==> src/rtl/stat_vector_harness.sv <==
// LFSR stimulus / MISR response harness for 32-in/32-out combinational Stat netlists.
// Each run applies num_vectors vectors, compacts the responses and compares against a golden signature.
module stat_vector_harness #(
  parameter int               WIDTH  = 32,
  parameter logic [WIDTH-1:0] TAPS   = 'h00400007,
  parameter logic [WIDTH-1:0] SEED   = 'h00000001,
  parameter int               SETTLE = 1,
  parameter int               CNT_W  = 16
) (
  input  logic             clk,
  input  logic             rst_n,
  input  logic             start,
  input  logic             abort,
  input  logic [CNT_W-1:0] num_vectors,
  input  logic [WIDTH-1:0] seed,
  input  logic [WIDTH-1:0] expected,
  output logic [WIDTH-1:0] stim_out,
  input  logic [WIDTH-1:0] resp_in,
  output logic             busy,
  output logic             done,
  output logic             pass,
  output logic [WIDTH-1:0] signature
);

  localparam int               SET_W    = (SETTLE > 1) ? $clog2(SETTLE) : 1;
  localparam logic [SET_W-1:0] SET_LAST = SET_W'(SETTLE - 1);

  typedef enum logic [1:0] {IDLE, APPLY, FINISH} state_t;

  // Galois shift shared by the stimulus generator and the response compactor.
  function automatic logic [WIDTH-1:0] sh(input logic [WIDTH-1:0] s);
    return {s[WIDTH-2:0], 1'b0} ^ (s[WIDTH-1] ? TAPS : '0);
  endfunction

  state_t           state;
  logic [WIDTH-1:0] lfsr;
  logic [WIDTH-1:0] misr;
  logic [WIDTH-1:0] exp_lat;
  logic [CNT_W-1:0] vec_cnt;
  logic [CNT_W-1:0] num_lat;
  logic [SET_W-1:0] set_cnt;

  logic [WIDTH-1:0] misr_next;
  logic             capture;
  logic             last_vec;

  assign misr_next = sh(misr) ^ resp_in;
  assign capture   = (set_cnt == SET_LAST);
  assign last_vec  = (vec_cnt == num_lat - CNT_W'(1));

  assign stim_out  = lfsr;
  assign signature = misr;
  assign busy      = (state == APPLY);

  // NOTE: every state register uses <= so all updates in a cycle see pre-edge values.
  always_ff @(posedge clk or negedge rst_n) begin
    if (!rst_n) begin
      state   <= IDLE;
      lfsr    <= '0;
      misr    <= '0;
      exp_lat <= '0;
      vec_cnt <= '0;
      num_lat <= '0;
      set_cnt <= '0;
      done    <= 1'b0;
      pass    <= 1'b0;
    end else begin
      done <= 1'b0;
      case (state)
        IDLE: begin
          if (start) begin
            misr    <= '0;
            exp_lat <= expected;
            if (num_vectors != '0) begin
              lfsr    <= (seed == '0) ? SEED : seed;
              vec_cnt <= '0;
              set_cnt <= '0;
              num_lat <= num_vectors;
              pass    <= 1'b0;
              state   <= APPLY;
            end else begin
              // Empty run: the signature is all-zero, so compare that directly.
              pass  <= (expected == '0);
              done  <= 1'b1;
              state <= FINISH;
            end
          end
        end
        APPLY: begin
          if (abort) begin
            pass  <= 1'b0;
            state <= IDLE;
          end else if (capture) begin
            misr    <= misr_next;
            lfsr    <= sh(lfsr);
            vec_cnt <= vec_cnt + CNT_W'(1);
            set_cnt <= '0;
            if (last_vec) begin
              // pass is resolved alongside done so it is valid in the done cycle.
              pass  <= (misr_next == exp_lat);
              done  <= 1'b1;
              state <= FINISH;
            end
          end else begin
            set_cnt <= set_cnt + SET_W'(1);
          end
        end
        FINISH: begin
          if (abort) pass <= 1'b0;
          state <= IDLE;
        end
        default: state <= IDLE;
      endcase
    end
  end

endmodule

==> config.mk <==
export PLATFORM = ihp-sg13g2
export DESIGN_NAME = stat_vector_harness
export DESIGN_NICKNAME = d
export VERILOG_FILES = /design/src/rtl/stat_vector_harness.sv
export SDC_FILE = /design/constraint.sdc
export NUM_CORES = 1
export LEC_CHECK = 0
export BUFFER_PORTS_ARGS = -buffer_cell sg13g2_buf_2
export CORE_AREA = 18 18 173 176
export CTS_CLUSTER_SIZE = 8
export DETAILED_ROUTE_END_ITERATION = 16
export DIE_AREA = 0 0 191 194
export GPL_TIMING_DRIVEN = 0
export PLACE_DENSITY = 0.9
export SYNTH_ARGS = -nofsm -noshare
export SYNTH_HDL_FRONTEND = slang
export SYNTH_SLANG_ARGS = --single-unit
export TNS_END_PERCENT = 5
==> constraint.sdc <==
create_clock -name clk -period 1.7 [get_ports clk]
set_input_delay 0.17 -clock clk [delete_from_list [all_inputs] [get_ports clk]]
set_output_delay 0.17 -clock clk [all_outputs]
set_load 0.005 [all_outputs]
==> ihp-sg13g2_excerpts/config.mk <==
# Excerpt of ihp-sg13g2/config.mk
# A value set with ?= is a default, which the design's own settings replace.
export DONT_USE_CELLS += \
sg13g2_lgcp_1 \
sg13g2_sighold \
sg13g2_slgcp_1 \
sg13g2_dfrbp_2
export IO_PLACER_V ?= Metal2
export IO_PLACER_H ?= Metal3
export CORE_MARGIN ?= 17.5
export PLACE_DENSITY ?= 0.65
export MIN_ROUTING_LAYER    ?= Metal2
export MAX_ROUTING_LAYER    ?= Metal5
==> ihp-sg13g2_excerpts/tech.lef <==
# Excerpt of ihp-sg13g2/lef/sg13g2_tech.lef
LAYER Metal1
  TYPE ROUTING ;
  DIRECTION HORIZONTAL ;
  PITCH 0.42 ;
  WIDTH 0.16 ;
END Metal1
LAYER Metal2
  TYPE ROUTING ;
  DIRECTION VERTICAL ;
  PITCH 0.48 ;
  WIDTH 0.20 ;
END Metal2
LAYER Metal3
  TYPE ROUTING ;
  DIRECTION HORIZONTAL ;
  PITCH 0.42 ;
  WIDTH 0.20 ;
END Metal3
LAYER Metal4
  TYPE ROUTING ;
  DIRECTION VERTICAL ;
  PITCH 0.48 ;
  WIDTH 0.20 ;
END Metal4
LAYER Metal5
  TYPE ROUTING ;
  DIRECTION HORIZONTAL ;
  PITCH 0.42 ;
  WIDTH 0.20 ;
END Metal5
# Excerpt of ihp-sg13g2/lef/sg13g2_stdcell.lef
SITE CoreSite
  CLASS CORE ;
  SIZE 0.48 BY 3.78 ;
END CoreSite
==> ihp-sg13g2_excerpts/setRC.tcl <==
# Excerpt of ihp-sg13g2/setRC.tcl
# kohm/um and pF/um, for estimates until the routed wires are extracted.
set_layer_rc -layer Metal2 -resistance 2.53519E-03 -capacitance 1.69121E-04
set_layer_rc -layer Metal3 -resistance 1.54329E-03 -capacitance 1.82832E-04
set_layer_rc -layer Metal4 -resistance 6.31424E-04 -capacitance 1.66454E-04
set_layer_rc -layer Metal5 -resistance 6.84051E-04 -capacitance 8.57431E-05
set_wire_rc -signal -resistance 2.07259E-03 -capacitance 1.73072E-04
set_wire_rc -clock -resistance 2.48603E-03 -capacitance 1.44812E-04
==> ihp-sg13g2_excerpts/cells.lib <==
/* Excerpt of the cell library that the flow read, with its values unchanged. It holds, for a
   selection of cell families, the type with the most instances after synthesis of the first run. It
   also covers part of the worst setup path after layout of the first run. Some of that path's arcs
   have their delay table, with only the index points near the path's slews and loads. Where several
   tables fit an arc's edges, the slowest sets its delay; tables that set no delay on this path are
   left out. Other cells, attributes and tables are omitted. */
/* ihp-sg13g2/lib/sg13g2_stdcell_typ_1p20V_25C.lib */
library (sg13g2_stdcell_typ_1p20V_25C) {
  delay_model : table_lookup;
  capacitive_load_unit (1,pf);
  leakage_power_unit : "1pW";
  time_unit : "1ns";
  voltage_unit : "1V";
  input_threshold_pct_fall : 50;
  input_threshold_pct_rise : 50;
  nom_temperature : 25;
  nom_voltage : 1.2;
  output_threshold_pct_fall : 50;
  output_threshold_pct_rise : 50;
  slew_lower_threshold_pct_fall : 20;
  slew_lower_threshold_pct_rise : 20;
  slew_upper_threshold_pct_fall : 80;
  slew_upper_threshold_pct_rise : 80;
  operating_conditions (sg13g2_stdcell_typ_1p20V_25C) {
    process : 1;
    temperature : 25;
    voltage : 1.2;
  }
  lu_table_template (TIMING_DELAY_7x7ds1) {
    variable_1 : input_net_transition;
    variable_2 : total_output_net_capacitance;
  }
  cell (sg13g2_a21o_1) {
    area : 12.7008;
    pin (X) {
      direction : "output";
      function : "((A1*A2)+B1)";
      timing () {
        related_pin : "B1";
        timing_sense : positive_unate;
        timing_type : combinational;
        when : "(A1 * !A2)";
        cell_rise (TIMING_DELAY_7x7ds1) {
          index_1 ("0.174, 0.3294, 0.6408");
          index_2 ("0.001, 0.0234");
          values ( \
            "0.1082, 0.178382", \
            "0.137853, 0.21279", \
            "0.178423, 0.263195" \
          );
        }
      }
    }
    pin (A1) {
      direction : "input";
      capacitance : 0.00271758;
      rise_capacitance : 0.00270998;
      fall_capacitance : 0.00272519;
    }
    pin (A2) {
      direction : "input";
      capacitance : 0.00280734;
      rise_capacitance : 0.00285139;
      fall_capacitance : 0.00276328;
    }
    pin (B1) {
      direction : "input";
      capacitance : 0.00263163;
      rise_capacitance : 0.00269596;
      fall_capacitance : 0.00256731;
    }
  }
  cell (sg13g2_a21oi_1) {
    area : 9.072;
    cell_leakage_power : 114.477;
    pin (Y) {
      direction : "output";
      function : "!((A1*A2)+B1)";
    }
    pin (A1) {
      direction : "input";
      capacitance : 0.00301392;
      rise_capacitance : 0.00298592;
      fall_capacitance : 0.00304192;
    }
    pin (A2) {
      direction : "input";
      capacitance : 0.00304949;
      rise_capacitance : 0.00309582;
      fall_capacitance : 0.00300316;
    }
    pin (B1) {
      direction : "input";
      capacitance : 0.00287829;
      rise_capacitance : 0.0029488;
      fall_capacitance : 0.00280779;
    }
  }
  cell (sg13g2_and4_1) {
    area : 14.5152;
    pin (X) {
      direction : "output";
      function : "(A*B*C*D)";
      timing () {
        related_pin : "C";
        timing_sense : positive_unate;
        timing_type : combinational;
        cell_rise (TIMING_DELAY_7x7ds1) {
          index_1 ("0.0186, 0.0966, 0.174");
          index_2 ("0.001, 0.0234, 0.039");
          values ( \
            "0.135677, 0.218892, 0.264012", \
            "0.163985, 0.247489, 0.292928", \
            "0.185561, 0.270213, 0.315775" \
          );
        }
      }
    }
    pin (A) {
      direction : "input";
      capacitance : 0.00236977;
      rise_capacitance : 0.0023564;
      fall_capacitance : 0.00238314;
    }
    pin (B) {
      direction : "input";
      capacitance : 0.00249579;
      rise_capacitance : 0.00253026;
      fall_capacitance : 0.00246131;
    }
    pin (C) {
      direction : "input";
      capacitance : 0.00249119;
      rise_capacitance : 0.00253497;
      fall_capacitance : 0.00244741;
    }
    pin (D) {
      direction : "input";
      capacitance : 0.00249915;
      rise_capacitance : 0.00255237;
      fall_capacitance : 0.00244592;
    }
  }
  cell (sg13g2_buf_2) {
    area : 9.072;
    pin (X) {
      direction : "output";
      function : "A";
      timing () {
        related_pin : "A";
        timing_sense : positive_unate;
        timing_type : combinational;
        cell_rise (TIMING_DELAY_7x7ds1) {
          index_1 ("0.0186, 0.0966");
          index_2 ("0.001, 0.0468, 0.078");
          values ( \
            "0.0560683, 0.126202, 0.169967", \
            "0.0935084, 0.164723, 0.20844" \
          );
        }
      }
    }
    pin (A) {
      direction : "input";
      capacitance : 0.00261926;
      rise_capacitance : 0.002663;
      fall_capacitance : 0.00257552;
    }
  }
  cell (sg13g2_dfrbpq_1) {
    area : 48.9888;
    cell_leakage_power : 510.516;
    pin (Q) {
      direction : "output";
      function : "IQ";
      timing () {
        related_pin : "CLK";
        timing_sense : non_unate;
        timing_type : rising_edge;
        cell_rise (TIMING_DELAY_7x7ds1) {
          index_1 ("0.0186, 0.0966");
          index_2 ("0.0234, 0.039, 0.0648");
          values ( \
            "0.221556, 0.264872, 0.336742", \
            "0.259702, 0.303134, 0.374646" \
          );
        }
      }
    }
    pin (CLK) {
      direction : "input";
      capacitance : 0.00276968;
      rise_capacitance : 0.00296935;
      fall_capacitance : 0.00253673;
    }
    pin (D) {
      direction : "input";
      capacitance : 0.00141962;
      rise_capacitance : 0.00140953;
      fall_capacitance : 0.00142972;
    }
    pin (RESET_B) {
      direction : "input";
      capacitance : 0.00508666;
      rise_capacitance : 0.00509659;
      fall_capacitance : 0.00507838;
    }
    ff (IQ,IQN) {
      clear : "RESET_B'";
      clocked_on : "CLK";
      next_state : "D";
    }
  }
  cell (sg13g2_nand2_1) {
    area : 7.2576;
    cell_leakage_power : 81.2456;
    pin (Y) {
      direction : "output";
      function : "!(A*B)";
    }
    pin (A) {
      direction : "input";
      capacitance : 0.00288593;
      rise_capacitance : 0.00292764;
      fall_capacitance : 0.00284422;
    }
    pin (B) {
      direction : "input";
      capacitance : 0.00297812;
      rise_capacitance : 0.00309603;
      fall_capacitance : 0.0028602;
    }
  }
  cell (sg13g2_nand4_1) {
    area : 10.8864;
    pin (Y) {
      direction : "output";
      function : "!(A*B*C*D)";
      timing () {
        related_pin : "C";
        timing_sense : negative_unate;
        timing_type : combinational;
        cell_fall (TIMING_DELAY_7x7ds1) {
          index_1 ("0.0186, 0.0966");
          index_2 ("0.001, 0.0234");
          values ( \
            "0.0791897, 0.257114", \
            "0.10484, 0.287102" \
          );
        }
      }
    }
    pin (A) {
      direction : "input";
      capacitance : 0.00287103;
      rise_capacitance : 0.00290247;
      fall_capacitance : 0.00283958;
    }
    pin (B) {
      direction : "input";
      capacitance : 0.00301034;
      rise_capacitance : 0.00310698;
      fall_capacitance : 0.00291369;
    }
    pin (C) {
      direction : "input";
      capacitance : 0.00302907;
      rise_capacitance : 0.00313842;
      fall_capacitance : 0.00291972;
    }
    pin (D) {
      direction : "input";
      capacitance : 0.00299934;
      rise_capacitance : 0.00312127;
      fall_capacitance : 0.00287742;
    }
  }
  cell (sg13g2_nor3_1) {
    area : 9.072;
    pin (Y) {
      direction : "output";
      function : "!(A+B+C)";
      timing () {
        related_pin : "C";
        timing_sense : negative_unate;
        timing_type : combinational;
        cell_rise (TIMING_DELAY_7x7ds1) {
          index_1 ("0.174, 0.3294");
          index_2 ("0.001, 0.0234");
          values ( \
            "0.0963977, 0.315647", \
            "0.11943, 0.375461" \
          );
        }
      }
    }
    pin (A) {
      direction : "input";
      capacitance : 0.00301098;
      rise_capacitance : 0.00297013;
      fall_capacitance : 0.00305182;
    }
    pin (B) {
      direction : "input";
      capacitance : 0.00302226;
      rise_capacitance : 0.00301265;
      fall_capacitance : 0.00303188;
    }
    pin (C) {
      direction : "input";
      capacitance : 0.00289876;
      rise_capacitance : 0.00297618;
      fall_capacitance : 0.00282134;
    }
  }
  cell (sg13g2_or2_1) {
    area : 9.072;
    pin (X) {
      direction : "output";
      function : "(A+B)";
      timing () {
        related_pin : "B";
        timing_sense : positive_unate;
        timing_type : combinational;
        cell_fall (TIMING_DELAY_7x7ds1) {
          index_1 ("0.174, 0.3294, 0.6408");
          index_2 ("0.0234, 0.039, 0.0648");
          values ( \
            "0.207804, 0.244218, 0.302437", \
            "0.24389, 0.280525, 0.338969", \
            "0.296161, 0.333912, 0.39195" \
          );
        }
      }
    }
    pin (A) {
      direction : "input";
      capacitance : 0.00246875;
      rise_capacitance : 0.0024593;
      fall_capacitance : 0.00247819;
    }
    pin (B) {
      direction : "input";
      capacitance : 0.00229712;
      rise_capacitance : 0.00234896;
      fall_capacitance : 0.00224527;
    }
  }
}
# Cells and area after synthesis of the first run, for the excerpt's cell types

Instances and area:

| library cell                  | number | total area (sq um) |
|---|---|---|
| dfrbpq_1                      | 132    | 6466.5 |
| a21oi_1                       | 71     | 644.1 |
| nand2_1                       | 66     | 479.0 |
| nor3_1                        | 21     | 190.5 |
| nand4_1                       | 12     | 130.6 |
| a21o_1                        | 10     | 127.0 |
| or2_1                         | 6      | 54.4 |
| and4_1                        | 5      | 72.6 |
| buf_2                         | 2      | 18.1 |
| types not in the excerpt (26) | 420    | 4766.2 |
| all cells                     | 745    | 12949.2 |

# Slew, load and delay along the final worst setup path of the first run

Extracted parasitics: loads include the wires, and delays are computed at the effective capacitance, not at the whole load.

Kind: flip-flop to flip-flop
Launch clock arrival: 0.3671 ns

Arcs:

| library cell | arc    | edges      | wire delay to the input (ns) | input slew (ns) | load (pF) | arc delay (ns) |
|---|---|---|---|---|---|---|
| dfrbpq_1     | CLK->Q | rise->rise | 0.0000                       | 0.0279          | 0.0250    | 0.2302 |
| and4_1       | C->X   | rise->rise | 0.0005                       | 0.1072          | 0.0071    | 0.1897 |
| buf_2        | A->X   | rise->rise | 0.0001                       | 0.0530          | 0.0306    | 0.1178 |
| nand4_1      | C->Y   | rise->fall | 0.0008                       | 0.0722          | 0.0150    | 0.2101 |
| or2_1        | B->X   | fall->fall | 0.0002                       | 0.2026          | 0.0271    | 0.2229 |
| nor4_2       | C->Y   | fall->rise | 0.0002                       | 0.0984          | 0.0163    | 0.2080 |
| nand3_1      | C->Y   | rise->fall | 0.0002                       | 0.1935          | 0.0169    | 0.2115 |
| nor3_1       | C->Y   | fall->rise | 0.0005                       | 0.1769          | 0.0120    | 0.2051 |
| a21o_1       | B1->X  | rise->rise | 0.0003                       | 0.1970          | 0.0070    | 0.1316 |

Arrival: 2.0967 ns
Data required time: 1.9459 ns
Slack: -0.1508 ns

==> flow_metrics.tcl, run 1 <==
set metrics [dict create \
    drt_wl_total_um 35600 \
    min_to "num_lat[13]$_DFFE_PN0P_" \
    synthTopCellsByCount "dfrbpq_1 (132), a21oi_1 (71), nand2_1 (66)" \
    synth_area_leaders "dfrbpq_1 (50%), mux2_1 (6.7%), a21oi_1 (5.0%)" \
    hold_viol_final 0 \
    yosysSeqAreaShare_pct 49.9 \
    clkTransAtPathRegs_ps 30 \
    final_nets 1194 \
    critPathMaxStageDelay_ps 230 \
    ys_warn_count 1 \
    synth_top_cell_by_area "dfrbpq_1" \
    path_class "flop to flop" \
    vias 7089 \
    fin_area_sq_mm 0.0173 \
    clock-sinks 132 \
    core_area_sq_mm 0.0240 \
    rsz0062_at_grt "true" \
    min_path_type "input port to flop" \
    power.leakage_nw 585 \
    hold_ws_ps 16.9 \
    routed_via_density 6.56 \
    drive_gt1_share_pct 24.2 \
    fin_ws_ps -151 \
    worst-slew-pin-transition_ps 379 \
    drv_cap 0 \
    cp_cell_sequence "and4_1 > buf_2 > nand4_1 > or2_1 > nor4_2 > nand3_1 > nor3_1 > a21o_1" \
    die_w_um 191 \
    io_buffers 182 \
    slew-limit-headroom_pct 84.9 \
    cts_buffers 49 \
    antenna-diode-count 0 \
    pre_cts_slack_ps -260 \
    clockRootBuffer "buf_8" \
    grt_first_pass_wirelength_um 50000 \
    outcome "finished with violations" \
    grt-ovfl-total 0 \
    r2r-start "vec_cnt[2]$_DFFE_PN0P_" \
    hold_path_startpoint "num_vectors[13]" \
    ys_ff_latch 132 \
    dieHeight_um 194 \
    clk_latency_ps 370 \
    drtIter0Drc 663 \
    crit_family "simple AND/OR/NAND/NOR gates" \
    n_tap_cell 0 \
    start_kind "flop" \
    placed_area_sq_mm 0.0150 \
    arrival_ps 2100 \
    ant_nets 0 \
    htree_levels 5 \
    hold_depth 2 \
    worstPathRequired_ps 1950 \
    rr_worst_depth 8 \
    syn_area_sq_mm 0.0129 \
    critPathSlowestCell "dfrbpq_1" \
    synth_top_area_share_pct 49.9 \
    track_usage_pct 12.1 \
    synth_cell_types 35 \
    drv_slew 0 \
    avgRoutedWirePerCell_um 33.0 \
    min_period_ps 1850 \
    rrSetupSlack_ps -150 \
    first_global_vias 6812 \
    dr.pass1.iters 5 \
    synth_fp_nets 861 \
    skew_ps 14.6 \
    drc 0 \
    initial_core_util_pct 54.1 \
    num_rows 41 \
    place.gp.congestion 0.540 \
    setup_tns_ps -273 \
    die-area_sq_mm 0.0371 \
    avgSynthCellArea_sq_um 17.4 \
    synth_ff_type "dfrbpq_1" \
    p_per_area_mw_per_mm2 884 \
    synth_most_common_cell "dfrbpq_1" \
    cp_max_fo 6 \
    clk_path_buf_depth 3 \
    placed_cells 983 \
    grt_max_degree 17 \
    antenna_found_initial 0 \
    critPathCaptureType "flop" \
    violations "fanout limit, setup timing" \
    fmax_mhz 540 \
    peakVddDrop_uv 26100 \
    timing.rr.end "vec_cnt[15]$_DFFE_PN0P_" \
    drv_fanout 1 \
    place_hpwl_um 25200 \
    stdcell_count 1080 \
    finalSetupViolCount 3 \
    cts_tree "done" \
    period_share_pct 109 \
    io_pins 183 \
    area_growth_pct 33.2 \
    synthCells 745 \
    path_buf_inv 1 \
]
[how the worst max path moves through the flow]
stage / cells past startpoint / end / start
finish: 8 / vec_cnt[15]$_DFFE_PN0P_ / vec_cnt[2]$_DFFE_PN0P_
global route: 8 / vec_cnt[15]$_DFFE_PN0P_ / vec_cnt[2]$_DFFE_PN0P_
CTS: 8 / pass$_DFFE_PN0P_ / num_lat[1]$_DFFE_PN0P_
detailed placement: 10 / num_lat[3]$_DFFE_PN0P_ / num_vectors[12]
global placement: 1 / stim_out[16]$_DFFE_PN0P_ / rst_n
floorplan: 8 / pass$_DFFE_PN0P_ / num_lat[2]$_DFFE_PN0P_
[final cells by class]
type	instances	area [sq um]
flip-flops and latches	132	6470
inverters	20	111
plain buffers	51	515
clock inverters	4	21.8
clock buffers	49	1500
repair buffers	283	2750
fillers	972	6700
multi-input cells	541	5890
[flip-flops by register name, indices dropped and copies added (netlist names)]
register	flops
exp_lat	32
signature	32
stim_out	32
num_lat	16
vec_cnt	16
state	2
done	1
pass	1
[what timing repair did]
item | in CTS | in global routing
resized for setup | 9 | 7
pin swaps | 2 | 4
endpoints found under the setup margin | 25 | 55
endpoints found under the hold margin | 25 | 10
setup buffers | 2 | 8
hold buffers | 25 | 10
[kinds of logic (layout without fill, tap and decap cells)]
logic type	after synthesis	count (layout)	synth area share, %
simple gates	262	262	18.3
buf+inv	72	407	4.69
compound gates	148	148	10.8
flops	132	132	49.9
mux	49	49	7.02
xor+xnor	82	82	9.19
[routing by layer]
layer   vias to the layer above  track usage, %  wire [um]
Metal1                     3358               -          -
Metal2                     3309            32.0      18600
Metal4                        4           0.418       2960
Metal5                        -               0         27
Metal3                      418            17.7      14100
[worst register-to-register path, stage by stage, from the launching register on]
cell,delay (ps)
dfrbpq_1,230
and4_1,190
buf_2,120
nand4_1,210
or2_1,220
nor4_2,210
nand3_1,210
nor3_1,210
a21o_1,130
[per-stage QoR]
step	total power, mW	utilization (%)
finish	15.2	72.0
floorplan	9.19	-
global placement	10.6	61.0
CTS	15.0	70.9
detailed placement	10.9	62.6
global route	15.9	72.0
[report_power, final]
part	internal [mW]	switching, mW
registers	5.94	0.708
logic	2.21	2.39
clock network	2.79	1.21
[placed cells by master (no fill, tap or decap), drive strengths merged]
master,netlist,final
and3,4,4
a221oi,3,3
a21oi,71,71
nor4,35,35
a21o,10,10
nand2b,7,7
nand3b,1,1
nand2,66,66
nor3,22,22
nor2b,3,3
nand4,12,12
xor2,41,41
buf,52,348
mux2,48,48
or2,7,7
mux4,1,1
and4,5,5
o21ai,59,59
nor2,49,49
dlygate4sd3,0,35
inv,20,24
nand3,10,10
or3,1,1
and2,36,36
xnor2,41,41
dfrbpq,132,132
or4,4,4
a22oi,5,5
No activity file was read; power rests on OpenSTA's default activity.
==> inputs of run 2 (changes only) <==
--- a/config.mk
+++ b/config.mk
@@ -11,8 +11,9 @@
 export DETAILED_ROUTE_END_ITERATION = 16
 export DIE_AREA = 0 0 191 194
 export GPL_TIMING_DRIVEN = 0
+export HOLD_SLACK_MARGIN = 0.15
 export PLACE_DENSITY = 0.9
 export SYNTH_ARGS = -nofsm -noshare
 export SYNTH_HDL_FRONTEND = slang
 export SYNTH_SLANG_ARGS = --single-unit
-export TNS_END_PERCENT = 5
+export TNS_END_PERCENT = 30
==> run 2 against run 1 <==
  * The flow finishes with violations (fanout limit)
  * Worst hold slack gained 150 ps
  * Sequential share of layout area shrank 2.6 points
  * Final area grew 7.7%
==> flow_metrics.tcl, run 2 (same netlist as run 1, synthesis figures left out) <==
set metrics [dict create \
    drv_slew 0 \
    critPathSlowestCell "dlygate4sd3_1" \
    fin_area_sq_mm 0.0186 \
    peakVddDrop_uv 11200 \
    dieHeight_um 194 \
    finalSetupViolCount 0 \
    seq_area_sq_mm 0.00647 \
    power_mw 15.7 \
    place.gp.congestion 0.540 \
    n_tap_cell 0 \
    slew-limit-headroom_pct 80.8 \
    initial_core_util_pct 54.1 \
    grt_first_pass_wirelength_um 58700 \
    drtIter0Drc 716 \
    area_growth_pct 43.4 \
    multiInputGateArea_sq_mm 0.00590 \
    min_to "signature[3]$_DFFE_PN0P_" \
    avgRoutedWirePerCell_um 35.2 \
    drc 0 \
    clk_latency_ps 370 \
    cts_buffers 49 \
    stdcell_count 1158 \
    power.leakage_nw 540 \
    final_cell_mix "buf_2 (190), dfrbpq_1 (129), dlygate4sd3_1 (108)" \
    hold_viol_final 0 \
    htree_levels 5 \
    start_kind "input port" \
    cpMostUsedCell "buf_1" \
    wl_metal3_um 15500 \
    hold_depth 4 \
    ant_nets 0 \
    core_area_sq_mm 0.0240 \
    skew_ps 16.1 \
    track_usage_pct 14.3 \
    pre_cts_slack_ps -260 \
    io_buffers 182 \
    antenna-diode-count 0 \
    rrSetupSlack_ps 30 \
    die-area_sq_mm 0.0371 \
    wl_metal4_um 5170 \
    period_share_pct 98.3 \
    final_common_cell "buf_2" \
    drv_cap 0 \
    final_nets 1272 \
    fmax_mhz 598 \
    cp_cell_sequence "dlygate4sd3_1 > buf_2 > inv_1 > a22oi_1 > nor2_1 > buf_1 > buf_1 > buf_1 > buf_1 > nor2_1 > a21oi_1" \
    cts_tree "done" \
    placed_area_sq_mm 0.0150 \
    worst-slew-pin-transition_ps 480 \
    grt-ovfl-total 0 \
    place_hpwl_um 25200 \
    antenna_found_initial 0 \
    arrival_ps 1900 \
    die_w_um 191 \
    clockRootBuffer "buf_8" \
    rr_worst_depth 11 \
    hold_path_startpoint "resp_in[3]" \
    path_buf_inv 7 \
    clkTransAtPathRegs_ps 30 \
    drt_wl_total_um 40800 \
    drive_gt1_share_pct 23.5 \
    fin_ws_ps 28.4 \
    r2r-start "vec_cnt[1]$_DFFE_PN0P_" \
    p_per_area_mw_per_mm2 844 \
    critPathMaxStageDelay_ps 370 \
    first_global_vias 7601 \
    vias 7917 \
    crit_family "buffers and inverters" \
    fillers 836 \
    rsz0062_at_grt "true" \
    path_class "input port to flop" \
    wl_metal2_um 20100 \
    num_rows 41 \
    setup_tns_ps 0 \
    dr.pass1.iters 5 \
    cp-startpoint "abort" \
    routed_via_density 6.84 \
    critPathCaptureType "flop" \
    violations "fanout limit" \
    grt_max_degree 17 \
    min_path_type "input port to flop" \
    outcome "finished with violations" \
    placed_cells 983 \
    timing.rr.end "vec_cnt[14]$_DFFE_PN0P_" \
    io_pins 183 \
    min_period_ps 1670 \
    clock-sinks 132 \
    drv_fanout 1 \
    worstPathRequired_ps 1930 \
    cp_max_fo 8 \
    clk_path_buf_depth 3 \
]
==> run 2: layout make-up <==
| class | count | area share, % |
|---|---|---|
| inverters | 20 | 0.596 |
| clock buffers | 49 | 8.10 |
| plain buffers | 50 | 2.97 |
| clock inverters | 4 | 0.117 |
| multi-input cells | 541 | 31.8 |
| repair buffers | 362 | 21.6 |
| flip-flops and latches | 132 | 34.8 |
==> run 2: through the flow <==
stage / hold slack [ps] / utilization, %
floorplan: 266 / -
global placement: 293 / 61.0
detailed placement: 299 / 62.6
CTS: 154 / 76.5
global route: 151 / 77.5
finish: 166 / 77.5
==> run 2: what timing repair did <==
action                                 in CTS  in global routing
setup endpoints to repair                  25                 80
endpoints found under the hold margin     111                  0
gates resized for setup                     9                 21
setup buffers                               2                 14
pin swaps                                   2                  9
hold buffers                              108                  0
==> run 2: layer usage <==
| layer | track usage, % | share of wire, % | vias to the layer above |
|---|---|---|---|
| Metal1 | - | - | 3517 |
| Metal2 | 38.4 | 49 | 3758 |
| Metal3 | 18.9 | 38 | 634 |
| Metal4 | 2.78 | 13 | 8 |
| Metal5 | 0 | 0.14 | - |
==> run 2: tightest hold or removal path: cells and delay by family <==
kind,cells,cell delay (ps)
compound gates,1,60
xor+xnor,1,130
buf+inv,1,60
simple gates,1,70
==> run 2: how the worst max path moves through the flow <==
stage	cells past startpoint	end	slack (ps)
after floorplan	8	pass$_DFFE_PN0P_	200
after global placement	1	stim_out[16]$_DFFE_PN0P_	-330
after detailed placement	10	num_lat[3]$_DFFE_PN0P_	-260
after CTS	8	pass$_DFFE_PN0P_	-5
after global routing	11	vec_cnt[14]$_DFFE_PN0P_	-80
final	11	stim_out[20]$_DFFE_PN0P_	30
==> run 2: where the power goes <==
part | switching, mW | internal, mW | total [mW]
Combinational | 2.57 | 2.34 | 4.91
Sequential | 0.771 | 5.95 | 6.72
Clock | 1.26 | 2.79 | 4.05
